`src/rtl/led_scroll_scheduler_pkg.sv`:
```
`default_nettype none
// ============================================================================
// Module : led_sched_pkg
// Shared state encoding, display constants and width helper.
// Rev    : 1.0
// ============================================================================
package led_sched_pkg;

    typedef enum logic [1:0] {
        IDLE   = 2'd0,
        SHOW   = 2'd1,
        SCROLL = 2'd2,
        ERR    = 2'd3
    } sched_state_t;

    localparam logic [15:0] ERR_PATTERN = 16'hEEEE;
    localparam logic [15:0] BLANK       = 16'h0000;

    // Minimum one bit so degenerate widths never collapse to zero.
    function automatic int clog2(input int value);
        int r;
        r = 0;
        while ((1 << r) < value) r = r + 1;
        return (r < 1) ? 1 : r;
    endfunction

endpackage
`default_nettype wire

```
`src/rtl/led_scroll_scheduler_if.sv`:
```
`default_nettype none
// ============================================================================
// Module : led_scroll_scheduler_if
// UART-receive strobes in, display window and buffer status out.
// Rev    : 1.0
// ============================================================================
interface led_scroll_scheduler_if #(
    parameter int DEPTH = 8
);
    import led_sched_pkg::*;

    localparam int CW = clog2(2 * DEPTH) + 1;

    logic          Rx_VALID;
    logic [7:0]    Rx_DATA;
    logic          Rx_ERROR;
    logic          clear;
    logic [15:0]   digits;
    logic          digits_valid;
    logic [CW-1:0] buf_count;
    logic          overflow;

    modport master (
        output Rx_VALID, Rx_DATA, Rx_ERROR, clear,
        input  digits, digits_valid, buf_count, overflow
    );

    modport slave (
        input  Rx_VALID, Rx_DATA, Rx_ERROR, clear,
        output digits, digits_valid, buf_count, overflow
    );

endinterface
`default_nettype wire

```
`src/rtl/led_scroll_scheduler_nibble_ring_buffer.sv`:
```
`default_nettype none
// ============================================================================
// Module : nibble_ring_buffer
// Circular nibble store written a byte at a time; reads see post-write data.
// Rev    : 1.0
// ============================================================================
module nibble_ring_buffer
    import led_sched_pkg::*;
#(
    parameter int DEPTH = 8
) (
    input  logic                                 clk,
    input  logic                                 reset,
    input  logic                                 i_clear,
    input  logic                                 i_wr,
    input  logic [7:0]                           i_byte,
    input  logic [3:0][clog2(2*DEPTH)-1:0]       i_rd_idx,
    output logic [3:0][3:0]                      o_rd_nib,
    output logic [clog2(2*DEPTH):0]              o_count,
    output logic [clog2(2*DEPTH):0]              o_count_next,
    output logic                                 o_overflow
);
    localparam int NIB = 2 * DEPTH;
    localparam int IW  = clog2(NIB);
    localparam int CW  = IW + 1;

    logic [3:0]    r_mem [NIB];
    logic [IW-1:0] r_wp;
    logic [CW-1:0] r_count;
    logic          r_overflow;

    logic [3:0]    w_mem_n [NIB];
    logic [IW-1:0] w_wp_n;
    logic [CW-1:0] w_count_n;
    logic          w_ovf_n;
    logic [CW:0]   w_sum;
    logic [IW-1:0] w_phys;

    always_comb begin
        w_mem_n   = r_mem;
        w_wp_n    = r_wp;
        w_count_n = r_count;
        w_ovf_n   = r_overflow;
        w_sum     = {1'b0, r_count} + (CW+1)'(2);
        if (i_clear) begin
            w_wp_n    = '0;
            w_count_n = '0;
            w_ovf_n   = 1'b0;
        end else if (i_wr) begin
            w_mem_n[r_wp]          = i_byte[7:4];
            w_mem_n[r_wp + IW'(1)] = i_byte[3:0];
            w_wp_n                 = r_wp + IW'(2);
            if (w_sum > (CW+1)'(NIB)) begin
                w_count_n = CW'(NIB);
                w_ovf_n   = 1'b1;
            end else begin
                w_count_n = w_sum[CW-1:0];
            end
        end
    end

    // Oldest entry sits count slots behind the write pointer; at full count
    // the low IW bits are zero, so the oldest is the write pointer itself.
    always_comb begin
        w_phys   = '0;
        o_rd_nib = '0;
        for (int k = 0; k < 4; k++) begin
            w_phys      = w_wp_n - w_count_n[IW-1:0] + i_rd_idx[k];
            o_rd_nib[k] = w_mem_n[w_phys];
        end
    end

    always_ff @(posedge clk) begin
        if (!reset) begin
            for (int i = 0; i < NIB; i++) r_mem[i] <= 4'h0;
            r_wp       <= '0;
            r_count    <= '0;
            r_overflow <= 1'b0;
        end else begin
            r_mem      <= w_mem_n;
            r_wp       <= w_wp_n;
            r_count    <= w_count_n;
            r_overflow <= w_ovf_n;
        end
    end

    assign o_count      = r_count;
    assign o_count_next = w_count_n;
    assign o_overflow   = r_overflow;

endmodule
`default_nettype wire

```
`src/rtl/led_scroll_scheduler.sv`:
```
`default_nettype none
// ============================================================================
// Module : led_scroll_scheduler
// Chooses the four displayed nibbles: static, scrolling window or error hold.
// Rev    : 1.0
// ============================================================================
module led_scroll_scheduler
    import led_sched_pkg::*;
#(
    parameter int DEPTH       = 8,
    parameter int STEP_CYCLES = 2500000,
    parameter int ERR_HOLD    = 5000000
) (
    input  logic                 clk,
    input  logic                 reset,
    led_scroll_scheduler_if.slave bus
);
    localparam int NIB = 2 * DEPTH;
    localparam int IW  = clog2(NIB);
    localparam int CW  = IW + 1;
    localparam int TW  = clog2(STEP_CYCLES);
    localparam int HW  = clog2(ERR_HOLD + 1);

    sched_state_t  r_state, w_state_n, w_mode;
    logic [IW-1:0] r_ws, w_ws_n;
    logic [TW-1:0] r_timer, w_timer_n;
    logic [HW-1:0] r_hold, w_hold_n;
    logic [15:0]   r_digits, w_digits_n;
    logic          r_valid;

    logic [CW-1:0] w_cnt, w_cnt_n;
    logic          w_ovf;
    logic [CW-1:0] w_ws_inc, w_ws_wrap, w_sum;
    logic [3:0][IW-1:0] w_idx;
    logic [3:0][3:0]    w_nib;

    nibble_ring_buffer #(.DEPTH(DEPTH)) u_ring (
        .clk          (clk),
        .reset        (reset),
        .i_clear      (bus.clear),
        .i_wr         (bus.Rx_VALID),
        .i_byte       (bus.Rx_DATA),
        .i_rd_idx     (w_idx),
        .o_rd_nib     (w_nib),
        .o_count      (w_cnt),
        .o_count_next (w_cnt_n),
        .o_overflow   (w_ovf)
    );

    always_comb begin
        w_state_n = r_state;
        w_ws_n    = r_ws;
        w_timer_n = r_timer;
        w_hold_n  = r_hold;
        w_ws_inc  = {1'b0, r_ws} + CW'(1);
        w_ws_wrap = (w_ws_inc >= w_cnt_n) ? (w_ws_inc - w_cnt_n) : w_ws_inc;
        if (w_cnt_n == '0)            w_mode = IDLE;
        else if (w_cnt_n <= CW'(4))   w_mode = SHOW;
        else                          w_mode = SCROLL;

        if (bus.clear) begin
            w_state_n = IDLE;
            w_ws_n    = '0;
            w_timer_n = '0;
            w_hold_n  = '0;
        end else if (bus.Rx_ERROR) begin
            w_state_n = ERR;
            w_hold_n  = HW'(1);
        end else if (r_state == ERR && r_hold != HW'(ERR_HOLD)) begin
            w_hold_n  = r_hold + HW'(1);
        end else begin
            w_state_n = w_mode;
            w_hold_n  = '0;
            // Window keeps its phase through an error hold; only a fresh
            // transition from the static view restarts it.
            if (w_mode == SCROLL && (r_state == SCROLL || r_state == ERR)) begin
                if (r_timer == TW'(STEP_CYCLES - 1)) begin
                    w_timer_n = '0;
                    w_ws_n    = w_ws_wrap[IW-1:0];
                end else begin
                    w_timer_n = r_timer + TW'(1);
                end
            end else begin
                w_ws_n    = '0;
                w_timer_n = '0;
            end
        end
    end

    always_comb begin
        w_sum = '0;
        w_idx = '0;
        for (int k = 0; k < 4; k++) begin
            w_sum = {1'b0, w_ws_n} + CW'(3 - k);
            if (w_state_n == SHOW)
                w_idx[k] = IW'(w_cnt_n - CW'(k + 1));
            else if (w_sum >= w_cnt_n)
                w_idx[k] = IW'(w_sum - w_cnt_n);
            else
                w_idx[k] = w_sum[IW-1:0];
        end
    end

    always_comb begin
        w_digits_n = BLANK;
        case (w_state_n)
            ERR:    w_digits_n = ERR_PATTERN;
            SHOW: begin
                for (int k = 0; k < 4; k++)
                    if (CW'(k) < w_cnt_n) w_digits_n[4*k +: 4] = w_nib[k];
            end
            SCROLL: w_digits_n = w_nib;
            default: w_digits_n = BLANK;
        endcase
    end

    always_ff @(posedge clk) begin
        if (!reset) begin
            r_state  <= IDLE;
            r_ws     <= '0;
            r_timer  <= '0;
            r_hold   <= '0;
            r_digits <= BLANK;
            r_valid  <= 1'b0;
        end else begin
            r_state  <= w_state_n;
            r_ws     <= w_ws_n;
            r_timer  <= w_timer_n;
            r_hold   <= w_hold_n;
            r_digits <= w_digits_n;
            r_valid  <= (w_digits_n != r_digits);
        end
    end

    assign bus.digits       = r_digits;
    assign bus.digits_valid = r_valid;
    assign bus.buf_count    = w_cnt;
    assign bus.overflow     = w_ovf;

endmodule
`default_nettype wire

```
`src/flat_wrapper.sv`:
```
// flat-port wrapper written by rule: the top's interface ports become plain ports
module led_scroll_scheduler_flat import led_sched_pkg::*;
#(
    parameter int DEPTH       = 8,
    parameter int STEP_CYCLES = 2500000,
    parameter int ERR_HOLD    = 5000000
)
  (clk, reset, bus_Rx_VALID, bus_Rx_DATA, bus_Rx_ERROR, bus_clear, bus_digits, bus_digits_valid, bus_buf_count, bus_overflow);
  led_scroll_scheduler_if #(.DEPTH(DEPTH)) bus_i ();
  input  logic clk;
  input  logic reset;
  input wire logic [$bits(bus_i.Rx_VALID)-1:0] bus_Rx_VALID;
  input wire logic [$bits(bus_i.Rx_DATA)-1:0] bus_Rx_DATA;
  input wire logic [$bits(bus_i.Rx_ERROR)-1:0] bus_Rx_ERROR;
  input wire logic [$bits(bus_i.clear)-1:0] bus_clear;
  output wire logic [$bits(bus_i.digits)-1:0] bus_digits;
  output wire logic [$bits(bus_i.digits_valid)-1:0] bus_digits_valid;
  output wire logic [$bits(bus_i.buf_count)-1:0] bus_buf_count;
  output wire logic [$bits(bus_i.overflow)-1:0] bus_overflow;
  assign bus_i.Rx_VALID = bus_Rx_VALID;
  assign bus_i.Rx_DATA = bus_Rx_DATA;
  assign bus_i.Rx_ERROR = bus_Rx_ERROR;
  assign bus_i.clear = bus_clear;
  assign bus_digits = bus_i.digits;
  assign bus_digits_valid = bus_i.digits_valid;
  assign bus_buf_count = bus_i.buf_count;
  assign bus_overflow = bus_i.overflow;
  led_scroll_scheduler #(.DEPTH(DEPTH), .STEP_CYCLES(STEP_CYCLES), .ERR_HOLD(ERR_HOLD)) u_core (.clk(clk), .reset(reset), .bus(bus_i));
endmodule
```
`config.mk`:
```
export PLATFORM = asap7
export DESIGN_NAME = led_scroll_scheduler_flat
export DESIGN_NICKNAME = d
export VERILOG_FILES = /design/src/rtl/led_scroll_scheduler_pkg.sv /design/src/rtl/led_scroll_scheduler_if.sv /design/src/rtl/led_scroll_scheduler_nibble_ring_buffer.sv /design/src/rtl/led_scroll_scheduler.sv /design/src/flat_wrapper.sv
export SDC_FILE = /design/constraint.sdc
export NUM_CORES = 1
export LEC_CHECK = 0
export ABC_CLOCK_PERIOD_IN_PS = 1170
export BUFFER_PORTS_ARGS = -buffer_cell BUFx4_ASAP7_75t_R
export CAP_MARGIN = 15
export CORE_MARGIN = 0.75
export CORE_UTILIZATION = 50
export CORNER = BC
export CTS_CLUSTER_SIZE = 25
export DETAILED_ROUTE_END_ITERATION = 8
export PLACE_DENSITY = 0.68
export SLEW_MARGIN = 5
export SYNTH_ARGS = -nofsm -noshare
export SYNTH_HDL_FRONTEND = slang
export SYNTH_SLANG_ARGS = --single-unit
```
`constraint.sdc`:
```
# times in ps, capacitances in fF
create_clock -name clk -period 1170 [get_ports clk]
set_input_delay 117 -clock clk [delete_from_list [all_inputs] [get_ports clk]]
set_output_delay 117 -clock clk [all_outputs]
set_load 1 [all_outputs]
```
Yosys cells after proc, flatten, opt, wreduce, memory -nomap -nowiden
Cells that the tools add are included.
{"block": "classes", "n_lt_le_gt_ge": 19, "muxes": 53, "addsub": 23, "n_eq_ne": 9, "n_reduce_logical": 10, "bitwise_logic": 9}
{"operator": "$bwmux 64", "n": 2}
{"operator": "$mux 64", "n": 2}
{"operator": "$mux 4", "n": 30}
{"operator": "$bmux 4 s4", "n": 4}
{"operator": "$pmux 16 s3", "n": 1}
{"operator": "$mux 22", "n": 2}
{"operator": "$demux 4 s4", "n": 2}
{"operator": "$ge 5x5->1 const B", "n": 6}
{"operator": "$not 4->5", "n": 6}
{"operator": "$sub 4x4->4", "n": 6}
{"operator": "$add 23x1->23 const B", "n": 1}
{"operator": "$ne 23x23->1 const B", "n": 1}
{"operator": "$add 22x1->22 const B", "n": 1}
{"operator": "$eq 22x22->1 const B", "n": 1}
{"operator": "$ge 5x5->1", "n": 4}
{"operator": "$add 4x4->4", "n": 4}
{"operator": "$ne 16x16->1", "n": 1}
{"operator": "$mux 5", "n": 3}
{"operator": "$add 4x1->5 const B", "n": 2}
{"operator": "$add 4x2->5 const B", "n": 2}
{"operator": "$eq 2x2->1 const B", "n": 5}
{"operator": "$lt 1x5->1 const A", "n": 2}
{"operator": "$lt 2x5->1 const A", "n": 2}
{"operator": "$lt 5x1->1 const B", "n": 2}
{"operator": "other kinds (19)", "n": 31}
{"block": "word_totals", "inputBits": 13, "regBits": 142, "output_inout_bits": 23}

Longest topological paths before layout
Gate-level depths: netlist of run 1.
{"block": "logic_depth", "word_depth": 26, "ltp_mapped": 34, "depth_no_buf": 30}

Modules after synthesis
A second synthesis of run 1 with hierarchy kept.
{"block": "unflattened", "cells_unflattened": 1474, "area_unflattened_um2": 174.785}
{"mod": "nibble_ring_buffer", "area_each_um2": 104.218, "cells_per_inst": 900, "n_inst": 1}
{"mod": "led_scroll_scheduler", "area_each_um2": 70.567, "cells_per_inst": 574, "n_inst": 1}

Worst setup path after synthesis of run 1
Ideal clock, no wire load.
{"block": "synth_timing", "kind": "input-to-reg", "start": "input port bus_Rx_VALID", "end": "register u_core.r_valid, in the netlist u_core.bus.digits_valid", "required_ps": 1161.5, "slack_ps": 289.6, "arrival_ps": 871.9, "path_buffers": 4, "path_stages": 30, "setup_time_ps": 8.5, "cell_sequence": "BUFx2 NAND3x1 AOI21x1 INVx1 FAx1 OA211x2 AO211x2 BUFx2 AND4x1 AOI21x1 MAJx2 FAx1 NOR2x1 AO21x1 AOI22x1 OR3x1 BUFx2 FAx1 INVx1 BUFx2 OA211x2 AO21x1 OA211x2 OA211x2 OR4x1 OR4x1 AO31x2 OR5x1 OR5x1 OA31x2"}
{"block": "synth_between", "elab_chain_len": 23, "elab_cells_between_ends": 80, "classes_between": "add/sub: 17; order compare: 10; eq/ne: 5; mux: 42; bitwise: 4; reduce/logical: 2"}
{"item": "start, declared", "line": "flat_wrapper.sv:12", "text": "input wire logic [$bits(bus_i.Rx_VALID)-1:0] bus_Rx_VALID;"}
{"item": "$mux 5", "line": "led_scroll_scheduler_nibble_ring_buffer.sv:49", "text": "end else if (i_wr) begin"}
{"item": "$mux 5", "line": "led_scroll_scheduler_nibble_ring_buffer.sv:45", "text": "if (i_clear) begin"}
{"item": "$le 5x3->1", "line": "led_scroll_scheduler.sv:58", "text": "else if (w_cnt_n <= CW'(4)) w_mode = SHOW;"}
{"item": "$mux 2", "line": "led_scroll_scheduler.sv:58"}
{"item": "$mux 2", "line": "led_scroll_scheduler.sv:57", "text": "if (w_cnt_n == '0) w_mode = IDLE;"}
{"item": "$eq 2x2->1", "line": "led_scroll_scheduler.sv:76", "text": "if (w_mode == SCROLL && (r_state == SCROLL || r_state == ERR)) begin"}
{"item": "$logic_and 1x1->1", "line": "led_scroll_scheduler.sv:76"}
{"item": "$mux 4", "line": "led_scroll_scheduler.sv:76"}
{"item": "[... 6 more ...]"}
{"item": "$mux 4", "line": "led_scroll_scheduler.sv:95", "text": "if (w_state_n == SHOW)"}
{"item": "$add 4x4->4", "line": "led_scroll_scheduler_nibble_ring_buffer.sv:68", "text": "w_phys = w_wp_n - w_count_n[IW-1:0] + i_rd_idx[k];"}
{"item": "$not 4->5 (implied by the code)", "line": "led_scroll_scheduler_nibble_ring_buffer.sv:69", "text": "o_rd_nib[k] = w_mem_n[w_phys];"}
{"item": "$bmux 4 s4", "line": "led_scroll_scheduler_nibble_ring_buffer.sv:69"}
{"item": "$mux 4 (implied by the code) (2 in a row)", "line": "led_scroll_scheduler_nibble_ring_buffer.sv:69"}
{"item": "$mux 4", "line": "led_scroll_scheduler.sv:110", "text": "if (CW'(k) < w_cnt_n) w_digits_n[4*k +: 4] = w_nib[k];"}
{"item": "$pmux 16 s3 (*)", "line": "led_scroll_scheduler.sv:106", "text": "case (w_state_n)"}
{"item": "$ne 16x16->1 (*)", "line": "led_scroll_scheduler.sv:131", "text": "r_valid <= (w_digits_n != r_digits);"}
{"item": "end signal, assigned", "line": "led_scroll_scheduler.sv:131"}
{"item": "end, declared", "line": "led_scroll_scheduler.sv:29", "text": "logic r_valid;"}
Every way passes the cells marked *; elsewhere a longest branch is shown, timed or not. The select of a mux whose other input is x is not followed.
A chain may end at the register's enable or synchronous reset.

Final worst setup path of run 1
Ends and elaborated chain as after synthesis.

==> metrics.yaml, run 1 <==
outcome:
  outcome: "finished clean"
cts:
  clockBufferDepth: 2
  postCtsHoldBufs: 0
  clkTransAtPathRegs_ps: 13
  clockRootBuffer: "BUFx4"
  htreeDepth: 4
  insertion_delay_ps: 70
  cts_setup_buffers: 0
  cts_resized: 0
  numCtsBuffers: 17
  cts.sinks: 142
  cts_tree: "done"
setup_path:
  crit_fanout: 56
  critPathRequiredTime_ps: 1234
  cp-end-kind: "flop"
  crit_family: "simple AND/OR/NAND/NOR gates"
  cp_slowest_cell: "INVx1"
  arrival_ps: 1019
  crit_type: "input port to flop"
  cpPeakStageDelay_ps: 68
  r2r-start: "u_core.u_ring.o_count[1]"
  cp-start-kind: "input port"
  setup.worst_path.start: "bus_Rx_VALID"
  crit_buf_inv: 6
final_layout:
  final_nets: 1629
  antennaDiodeCount: 0
  area_growth_syn_to_layout_pct: 3.272
  drive_above_1_share_pct: 32.88
  n_fill_cell: 1995
synthesis:
  yosysTopAreaCell: "DFFHQNx1"
  synth_cells: 1652
  netlist_top_cells_area: "DFFHQNx1 (21%), AO21x1 (6.2%), AND2x2 (6.0%)"
  synth-seq-cells: 142
  mappedNetlistNets: 1682
  yosysTopAreaCellShare_pct: 21.46
  yosysMostFrequentCell: "DFFHQNx1"
  synth_ff_type: "DFFHQNx1"
  syn-mean-instance-area_um2: 0.1168
  syn_area_um2: 193.0
  ys_async_sr_fraction_pct: 0
  yosysUniqueCellTypes: 48
  yosys_warnings: 1
  yosys-top-cells-count: "DFFHQNx1 (142), AO21x1 (136), AND2x2 (132)"
  yosysSeqAreaShare_pct: 21.46
floorplanning:
  die_area_um2: 447.1
  rows: 72
  ios: 36
  fp.dieW_um: 21.15
  start_util_pct: 50.64
  die_h_um: 21.15
  core-area_um2: 381.1
sta:
  slew_headroom_pct: 44.09
  skew_ps: 5.253
  maxSlewViolCount: 0
  rsz0062_at_grt: "false"
  setup_viol: 0
  hold_viol: 0
  fmaxAchievable_mhz: 1047
  min_period_ps: 955.1
  fin_setup_tns_ps: 0
  period_share_pct: 81.63
  worst_pin_slew_ps: 178.9
placement:
  place.gp.congestion: 0.6266
  dp_hpwl_mm: 3.958
  io_buffers: 35
power:
  leakage_nw: 144.4
  power.density_cell_area_nw_per_um2: 2919
  p_total_uw: 581.6
  internal_power_uw: 396.1
  p_sw_uw: 185.4
  p_comb_share_pct: 30.3
  p_clk_share_pct: 37.2
  seq_power_share_pct: 32.5
  peakVddDrop_mv: 1.388
  switching_share_pct: 31.87
routing:
  vias: 16410
  viasPerCell: 9.344
  drc_errors: 0
  antenna_left: 0
  drt_iter0_drc: 457
  routedWlPerCell_um: 3.042
  dr.pass1.iters: 4
  finalWirelength_mm: 5.341
grt:
  grt_overflow: 0
  grt_max_degree: 59
  grt_pass1_wl_mm: 7.907
  track_usage_pct: 13.99
  grt_pass1_vias: 13860
job:
  cap_violations: 0
worst_hold_path:
  hold_class: "flop to flop"
  min-delay-start: "u_core.r_timer[3]"
final timing paths:
check / endpoint / slack (ps) / depth (start not counted)
max: u_core.bus.digits_valid / 215 / 28
min reg2reg: u_core.r_timer[3] / 41 / 1
max reg2reg: u_core.bus.digits_valid / 274 / 27
min: u_core.r_timer[3] / 41 / 1
sequential cells by signal, indices dropped and copies added, names as in the netlist:
signal,count
u_core.u_ring.r_mem,64
u_core.r_hold,23
u_core.r_timer,22
u_core.bus.digits,16
u_core.u_ring.o_count,5
u_core.r_ws,4
u_core.u_ring.r_wp,4
u_core.r_state,2
u_core.bus.digits_valid,1
u_core.u_ring.o_overflow,1
metrics by stage:
| step | std cells | utilization [%] | instance area, um^2 | hold WS, ps | setup WS [ps] |
|---|---|---|---|---|---|
| 3_3_place_gp | 1724 | 50.60 | 192.8 | 38.76 | 171.1 |
| 2_1_floorplan | 1652 | - | 193.0 | 37.39 | 289.6 |
| 5_1_grt | 1756 | 52.30 | 199.3 | 42.85 | 196.0 |
| 3_5_place_dp | 1724 | 50.60 | 192.8 | 39.21 | 158.7 |
| 4_1_cts | 1756 | 52.30 | 199.3 | 39.78 | 233.6 |
| 6_report | 1756 | 52.30 | 199.3 | 41.01 | 214.9 |
final cells by class:
type	count	area, um^2	share of cell area (%)
Clock buffer	23	5.016	2.517
Clock inverter	9	1.429	0.7170
Inverter	132	5.817	2.919
Multi-Input combinational cell	1259	136.8	68.64
Sequential cell	142	41.41	20.78
Tap cell	144	4.199	2.107
Timing Repair Buffer	47	4.622	2.319
routing by layer:
| layer | wire, um | GRT usage, % |
|---|---|---|
| M7 | 0 | 0 |
| M2 | 1857 | 31.60 |
| M4 | 628 | 3.227 |
| M5 | 159 | 3.542 |
| M6 | 0 | 0 |
| M3 | 2696 | 29.31 |
power by group through the flow:
| stage | clock network, mW | registers, mW | logic [mW] |
|---|---|---|---|
| CTS | 0.217 | 0.189 | 0.174 |
| global route | 0.224 | 0.189 | 0.182 |
| finish | 0.216 | 0.189 | 0.176 |
| global placement | 0 | 0.195 | 0.172 |
| detailed placement | 0 | 0.195 | 0.173 |
| floorplan | 0 | 0.194 | 0.152 |
cell usage in the layout, fill, tap and decap left out, types with 5 or more instances in the layout:
| cell type | n |
|---|---|
| OR4x1 | 28 |
| AOI22x1 | 32 |
| NAND3x1 | 10 |
| AND2x2 | 132 |
| BUFx3 | 12 |
| OA211x2 | 92 |
| AO31x2 | 5 |
| OAI22x1 | 15 |
| BUFx10 | 16 |
| OA22x2 | 7 |
| AO21x1 | 136 |
| OA21x2 | 63 |
| AO211x2 | 10 |
| DFFHQNx1 | 142 |
| OR2x2 | 56 |
| AOI21x1 | 20 |
| NAND2x1 | 77 |
| NOR3x1 | 10 |
| FAx1 | 17 |
| NOR2x1 | 69 |
| OR3x1 | 87 |
| XOR2x2 | 5 |
| AND3x1 | 102 |
| AND5x1 | 8 |
| AND4x1 | 32 |
| OAI21x1 | 27 |
| OA31x2 | 11 |
| AOI211x1 | 12 |
| INVx1 | 130 |
| OR5x1 | 9 |
| AO22x1 | 16 |
| XNOR2x2 | 48 |
| BUFx4 | 36 |
| MAJx2 | 6 |
| AO32x1 | 96 |
cell families (layout without fill, tap and decap cells):
family | Yosys count | count (layout) | synth area share, %
AND/OR/NAND/NOR | 625 | 625 | 30.00
AO/OA/AOI/OAI | 557 | 557 | 34.19
buffers and inverters | 251 | 211 | 7.654
flip-flops | 142 | 142 | 21.46
XOR/XNOR | 54 | 54 | 4.496
adder cells (fa/ha/maj) | 23 | 23 | 2.206
Note: power is estimated with default switching activity, not from simulation.
==> inputs of run 2 (changes only) <==
--- a/config.mk
+++ b/config.mk
@@ -5,7 +5,7 @@
 export SDC_FILE = /design/constraint.sdc
 export NUM_CORES = 1
 export LEC_CHECK = 0
-export ABC_CLOCK_PERIOD_IN_PS = 1170
+export ABC_CLOCK_PERIOD_IN_PS = 1000
 export BUFFER_PORTS_ARGS = -buffer_cell BUFx4_ASAP7_75t_R
 export CAP_MARGIN = 15
 export CORE_MARGIN = 0.75
==> constraint.sdc (replaced) <==
# times in ps, capacitances in fF
create_clock -name clk -period 1000 [get_ports clk]
set_input_delay 100 -clock clk [delete_from_list [all_inputs] [get_ports clk]]
set_output_delay 100 -clock clk [all_outputs]
set_load 1 [all_outputs]
==> run 2 against run 1 <==
Setup slack got worse by 140 ps. Die area did not move. Register-to-register slack got worse by 200 ps. Sequential share of layout area barely moved. Cell count rose by 0.34%. Combinational power rose by 18%. Global-route usage rose by 0.18 points. First-iteration DRC count rose by 33%. Sequential power rose by 17%. Largest cell class unchanged.
==> metrics.yaml, run 2 (synthesis gave the netlist of run 1 again) <==
outcome:
  outcome: "finished clean"  # unchanged
placement:
  dp_hpwl_mm: 3.970  # was 3.958 mm
  dpl_cell_area_um2: 193.4  # was 192.8 um^2
  dp_cells: 1731  # was 1724
  pre_cts_slack_ps: 23.45  # was 158.7 ps
  io_buffers: 35  # unchanged
  place.gp.congestion: 0.6609  # was 0.6266
setup_path:
  crit_fanout: 13  # was 56
  crit_type: "input port to flop"  # unchanged
  critPathRequiredTime_ps: 1056  # was 1234 ps
  arrival_ps: 981  # was 1019 ps
  cp-end-kind: "flop"  # unchanged
  cp-start-kind: "input port"  # unchanged
sta:
  skew_ps: 5.650  # was 5.253 ps
  setup_viol: 0  # unchanged
  fmaxAchievable_mhz: 1082
  slew_headroom_pct: 26.03  # was 44.09%
  fin_setup_tns_ps: 0  # unchanged
  worst_pin_slew_ps: 236.7  # was 178.9 ps
  min_period_ps: 924.5
  hold_viol: 0  # unchanged
  period_share_pct: 92.45
  whs_ps: 39.41  # was 41.01 ps
  rsz0062_at_grt: "false"  # unchanged
  maxSlewViolCount: 0  # unchanged
  fin_ws_ps: 75.46  # was 214.9 ps
routing:
  routedWlPerCell_um: 3.082  # was 3.042 um
  dr.pass1.iters: 4  # unchanged
  wl_m3_mm: 2.718  # was 2.696 mm
  wirelength_m2_mm: 1.918  # was 1.857 mm
  vias: 16620  # was 16410
  drt_iter0_drc: 607  # was 457
  drc_errors: 0  # unchanged
  finalWirelength_mm: 5.431  # was 5.341 mm
  viasPerCell: 9.432  # was 9.344
  wl_m4_um: 655  # was 628 um
  antenna_left: 0  # unchanged
floorplanning:
  start_util_pct: 50.64  # unchanged
  core-area_um2: 381.1  # unchanged
  rows: 72  # unchanged
  die_area_um2: 447.1  # unchanged
  die_h_um: 21.15  # unchanged
  fp.dieW_um: 21.15  # unchanged
  ios: 36  # unchanged
power:
  leakage_nw: 145.1  # was 144.4 nW
  power.density_cell_area_nw_per_um2: 3417  # was 2919 nW/um^2
  peakVddDrop_mv: 1.424  # was 1.388 mV
cts:
  cts_resized: 0  # unchanged
  clockBufferDepth: 2  # unchanged
  numCtsBuffers: 17  # unchanged
  cts_setup_buffers: 0  # unchanged
  cts.sinks: 142  # unchanged
  insertion_delay_ps: 66  # was 70 ps
  postCtsHoldBufs: 0  # unchanged
  cts_tree: "done"  # unchanged
  clockRootBuffer: "BUFx4"  # unchanged
  htreeDepth: 4  # unchanged
  clkTransAtPathRegs_ps: 12  # was 13 ps
final_layout:
  antennaDiodeCount: 0  # unchanged
  layout_commonest_cell: "DFFHQNx1"  # unchanged
  drive_above_1_share_pct: 33.13  # was 32.88%
  final_cell_mix: "DFFHQNx1 (142), AO21x1 (136), AND2x2 (132), INVx1 (130), AND3x1 (102)"  # unchanged
  final_nets: 1636  # was 1629
  largest_register_ffs: 64  # unchanged
  final-instance-count-excl-fill: 1762  # was 1756
  n_fill_cell: 2022  # was 1995
  largest_register: "u_core.u_ring.r_mem"  # unchanged
  area_growth_syn_to_layout_pct: 3.476  # was 3.272%
  final_area_um2: 199.7  # was 199.3 um^2
  reg.largest.list: "u_core.u_ring.r_mem: 64 flops, u_core.r_hold: 23 flops, u_core.r_timer: 22 flops"  # unchanged
job:
  cap_violations: 0  # unchanged
grt:
  grt_pass1_vias: 13840  # was 13860
  track_usage_pct: 14.17  # was 13.99%
  grt_max_degree: 86  # was 59
  grt_overflow: 0  # unchanged
  grt_pass1_wl_mm: 7.982  # was 7.907 mm
worst_hold_path:
  hold_class: "flop to flop"  # unchanged
[run 2: cell count changes in the layout (fill, tap and decap cells not counted), sizes merged]
cell,previous run,this run
INV,139,135
CKINVDC,2,1
BUF,70,81
[run 2: routing by layer]
metal	vias up	share of wire, %	track usage [%]
M7	-	0	0
M6	0	0.17	0
M5	6	2.4	2.755
M4	139	12	3.545
M3	1395	50	29.31
M2	9124	35	32.90
M1	5956	-	-
[run 2: path summary, 6_finish.rpt]
check	to	from	depth (start not counted)	slack [ps]
setup / recovery	u_core.bus.digits_valid	bus_Rx_VALID	28	75
hold / removal	u_core.r_timer[3]	u_core.r_timer[3]	1	39
setup reg to reg	u_core.bus.digits_valid	u_core.u_ring.o_count[1]	27	79
hold reg to reg	u_core.r_timer[3]	u_core.r_timer[3]	1	39
[run 2: final cells by class]
cell class              count  area, um^2  area share, %
multi-input cells        1259       136.8          68.51
flip-flops and latches    142       41.41          20.74
inverters                 132       5.817          2.913
clock buffers              27       5.686          2.848
repair buffers             54       5.234          2.621
well taps                 144       4.199          2.103
clock inverters             4      0.5395         0.2702
[run 2: where the power goes]
group / leakage (nW) / switching (mW) / internal, mW
Sequential: 23.4 / 0.00295 / 0.218
Clock: 5.67 / 0.0923 / 0.161
Combinational: 116 / 0.113 / 0.0952
[run 2: critical path: stages]
cell and delay [ps]:
BUFx4 20, INVx1 25, OA31x2 33, OR2x2 33, AO32x1 33, AOI211x1 17
OA31x2 32, XNOR2x2 25, AND2x2 26, XNOR2x2 33, FAx1 36, NOR2x1 20
AND5x1 22, AO22x1 22, OA31x2 27, OR3x1 27, AND3x4 25, INVx3 8
FAx1 149, NAND2x1 65, INVx1 15, OA211x2 29, OR5x1 31, AND3x1 18
XNOR2x2 20, OR5x1 32, OR5x1 29, OA31x2 18
[run 2: stage by stage]
step                      total power [mW]  utilization [%]
after floorplan                     0.4048                -
after global placement              0.4306            50.77
after detailed placement            0.4312            50.77
after CTS                           0.6799            52.40
after global routing                0.6957            52.40
final                               0.6824            52.40
==> inputs of run 3 (changes only) <==
--- a/config.mk
+++ b/config.mk
@@ -9,11 +9,12 @@
 export BUFFER_PORTS_ARGS = -buffer_cell BUFx4_ASAP7_75t_R
 export CAP_MARGIN = 15
 export CORE_MARGIN = 0.75
-export CORE_UTILIZATION = 50
+export CORE_UTILIZATION = 64
 export CORNER = BC
 export CTS_CLUSTER_SIZE = 25
 export DETAILED_ROUTE_END_ITERATION = 8
-export PLACE_DENSITY = 0.68
+export PLACE_DENSITY = 0.84
+export SKIP_LAST_GASP = 1
 export SLEW_MARGIN = 5
 export SYNTH_ARGS = -nofsm -noshare
 export SYNTH_HDL_FRONTEND = slang
==> run 3 against run 2 <==
Wire length down 6.1%. Core utilization up 15 points. Power down 0.22%. Critical path type unchanged. Highest routed layer unchanged.
==> metrics.yaml, run 3 (synthesis gave the netlist of run 1 again) <==
cts:
  cts_tree: "done"  # unchanged
  cts.sinks: 142  # unchanged
  clkTransAtPathRegs_ps: 16  # was 12 ps
  clockRootBuffer: "BUFx4"  # unchanged
  cts_resized: 0  # unchanged
  htreeDepth: 4  # unchanged
  postCtsHoldBufs: 0  # unchanged
  insertion_delay_ps: 67  # was 66 ps
  cts_setup_buffers: 0  # unchanged
  clockBufferDepth: 2  # unchanged
  numCtsBuffers: 17  # unchanged
routing:
  drc_errors: 0  # unchanged
  vias: 16850  # was 16620
  routedWlPerCell_um: 2.913  # was 3.082 um
  antenna_left: 0  # unchanged
  drt_iter0_drc: 766  # was 607
  finalWirelength_mm: 5.098  # was 5.431 mm
  viasPerCell: 9.630  # was 9.432
  dr.pass1.iters: 4  # unchanged
placement:
  dp_cells: 1718  # was 1731
  dpl_cell_area_um2: 193.2  # was 193.4 um^2
  pre_cts_slack_ps: -16.14  # was 23.45 ps
  dp_hpwl_mm: 3.700  # was 3.970 mm
  place.gp.congestion: 0.6386  # was 0.6609
  io_buffers: 35  # unchanged
grt:
  track_usage_pct: 16.84  # was 14.17%
  grt_pass1_vias: 14300  # was 13840
  grt_max_degree: 86  # unchanged
  grt_pass1_wl_mm: 7.682  # was 7.982 mm
  grt_overflow: 0  # unchanged
final_layout:
  layout_commonest_cell: "DFFHQNx1"  # unchanged
  final-instance-count-excl-fill: 1750  # was 1762
  final_area_um2: 200.7  # was 199.7 um^2
  multi_input_area_um2: 136.8  # unchanged
  antennaDiodeCount: 0  # unchanged
  final_nets: 1639  # was 1636
  largest_register: "u_core.u_ring.r_mem"  # unchanged
  ff_latch_area_um2: 41.41  # unchanged
  final_cell_mix: "DFFHQNx1 (142), AO21x1 (136), AND2x2 (132), INVx1 (130), AND3x1 (102)"  # unchanged
  fin_util_pct: 67.01  # was 52.40%
  area_growth_syn_to_layout_pct: 4.012  # was 3.476%
  n_fill_cell: 1523  # was 2022
  drive_above_1_share_pct: 33.29  # was 33.13%
  reg.largest.list: "u_core.u_ring.r_mem: 64 flops, u_core.r_hold: 23 flops, u_core.r_timer: 22 flops"  # unchanged
  largest_register_ffs: 64  # unchanged
worst_hold_path:
  min_path_cells: 1  # unchanged
  hold-path-endpoint: "u_core.r_timer[3]"  # unchanged
  hold_class: "flop to flop"  # unchanged
  min-delay-start: "u_core.r_timer[3]"  # unchanged
power:
  p_total_uw: 680.8  # was 682.4 uW
  peakVddDrop_mv: 1.334  # was 1.424 mV
  leakage_nw: 145.4  # was 145.1 nW
  power.density_cell_area_nw_per_um2: 3392  # was 3417 nW/um^2
sta:
  fin_setup_tns_ps: 0  # unchanged
  fmaxAchievable_mhz: 1025  # was 1082 MHz
  period_share_pct: 97.58  # was 92.45%
  fin_ws_ps: 24.18  # was 75.46 ps
  min_period_ps: 975.8  # was 924.5 ps
  rsz0062_at_grt: "false"  # unchanged
  setup_viol: 0  # unchanged
  slew_headroom_pct: 17.48  # was 26.03%
  worst_pin_slew_ps: 264.1  # was 236.7 ps
  whs_ps: 40.34  # was 39.41 ps
  skew_ps: 5.406  # was 5.650 ps
  maxSlewViolCount: 0  # unchanged
  hold_viol: 0  # unchanged
floorplanning:
  ios: 36  # unchanged
  fp.dieW_um: 18.86  # was 21.15 um
  rows: 64  # was 72
  die_h_um: 18.86  # was 21.15 um
  die_area_um2: 355.9  # was 447.1 um^2
  start_util_pct: 64.42  # was 50.64%
  core-area_um2: 299.5  # was 381.1 um^2
setup_path:
  reg2regPathDepth: 29  # was 27
  path_common_cell: "OR4x1"  # was OA31x2
  crit_family: "simple AND/OR/NAND/NOR gates"  # unchanged
  arrival_ps: 1036  # was 981 ps
  cp-start-kind: "input port"  # unchanged
  cpPeakStageDelay_ps: 166  # was 149 ps
  rrSetupSlack_ps: 31  # was 79 ps
  r2r-start: "u_core.u_ring.o_count[1]"  # unchanged
  critPathRequiredTime_ps: 1060  # was 1056 ps
  cp-end-kind: "flop"  # unchanged
  r2r-end: "u_core.bus.digits_valid"  # unchanged
  cp_slowest_cell: "FAx1"  # unchanged
  crit_fanout: 17  # was 13
  crit_buf_inv: 5  # was 4
  crit_type: "input port to flop"  # unchanged
job:
  cap_violations: 0  # unchanged
outcome:
  outcome: "finished clean"  # unchanged
## run 3: cell type report
class	count	share of cell area, %
clock buffers	19	2.114
clock inverters	13	1.605
inverters	132	2.898
multi-input cells	1259	68.15
flip-flops and latches	142	20.63
well taps	128	1.860
repair buffers	57	2.739
## run 3: worst max path at each step
stage                             from                      end  slack (ps)  depth (start not counted)
after floorplan           bus_Rx_VALID  u_core.bus.digits_valid         137                         30
after global placement    bus_Rx_VALID  u_core.bus.digits_valid          -2                         30
after detailed placement  bus_Rx_VALID  u_core.bus.digits_valid         -16                         30
after CTS                 bus_Rx_VALID  u_core.bus.digits_valid          56                         30
after global routing      bus_Rx_VALID  u_core.bus.digits_valid          13                         30
final                     bus_Rx_VALID  u_core.bus.digits_valid          24                         30
## run 3: power by group
part	leakage, nW	internal [mW]	total [mW]	switching, mW
Combinational	116	0.0949	0.206	0.111
Clock	5.69	0.136	0.255	0.118
Sequential	23.4	0.217	0.220	0.00294
Total	145	0.449	0.681	0.232
## run 3: layer usage
layer,track usage (%),vias up,routed length (um)
M1,-,5965,-
M2,36.93,8889,1588
M3,35.55,1749,2600
M4,3.759,245,685
M5,5.258,4,221
M6,0,0,3
M7,0,-,0
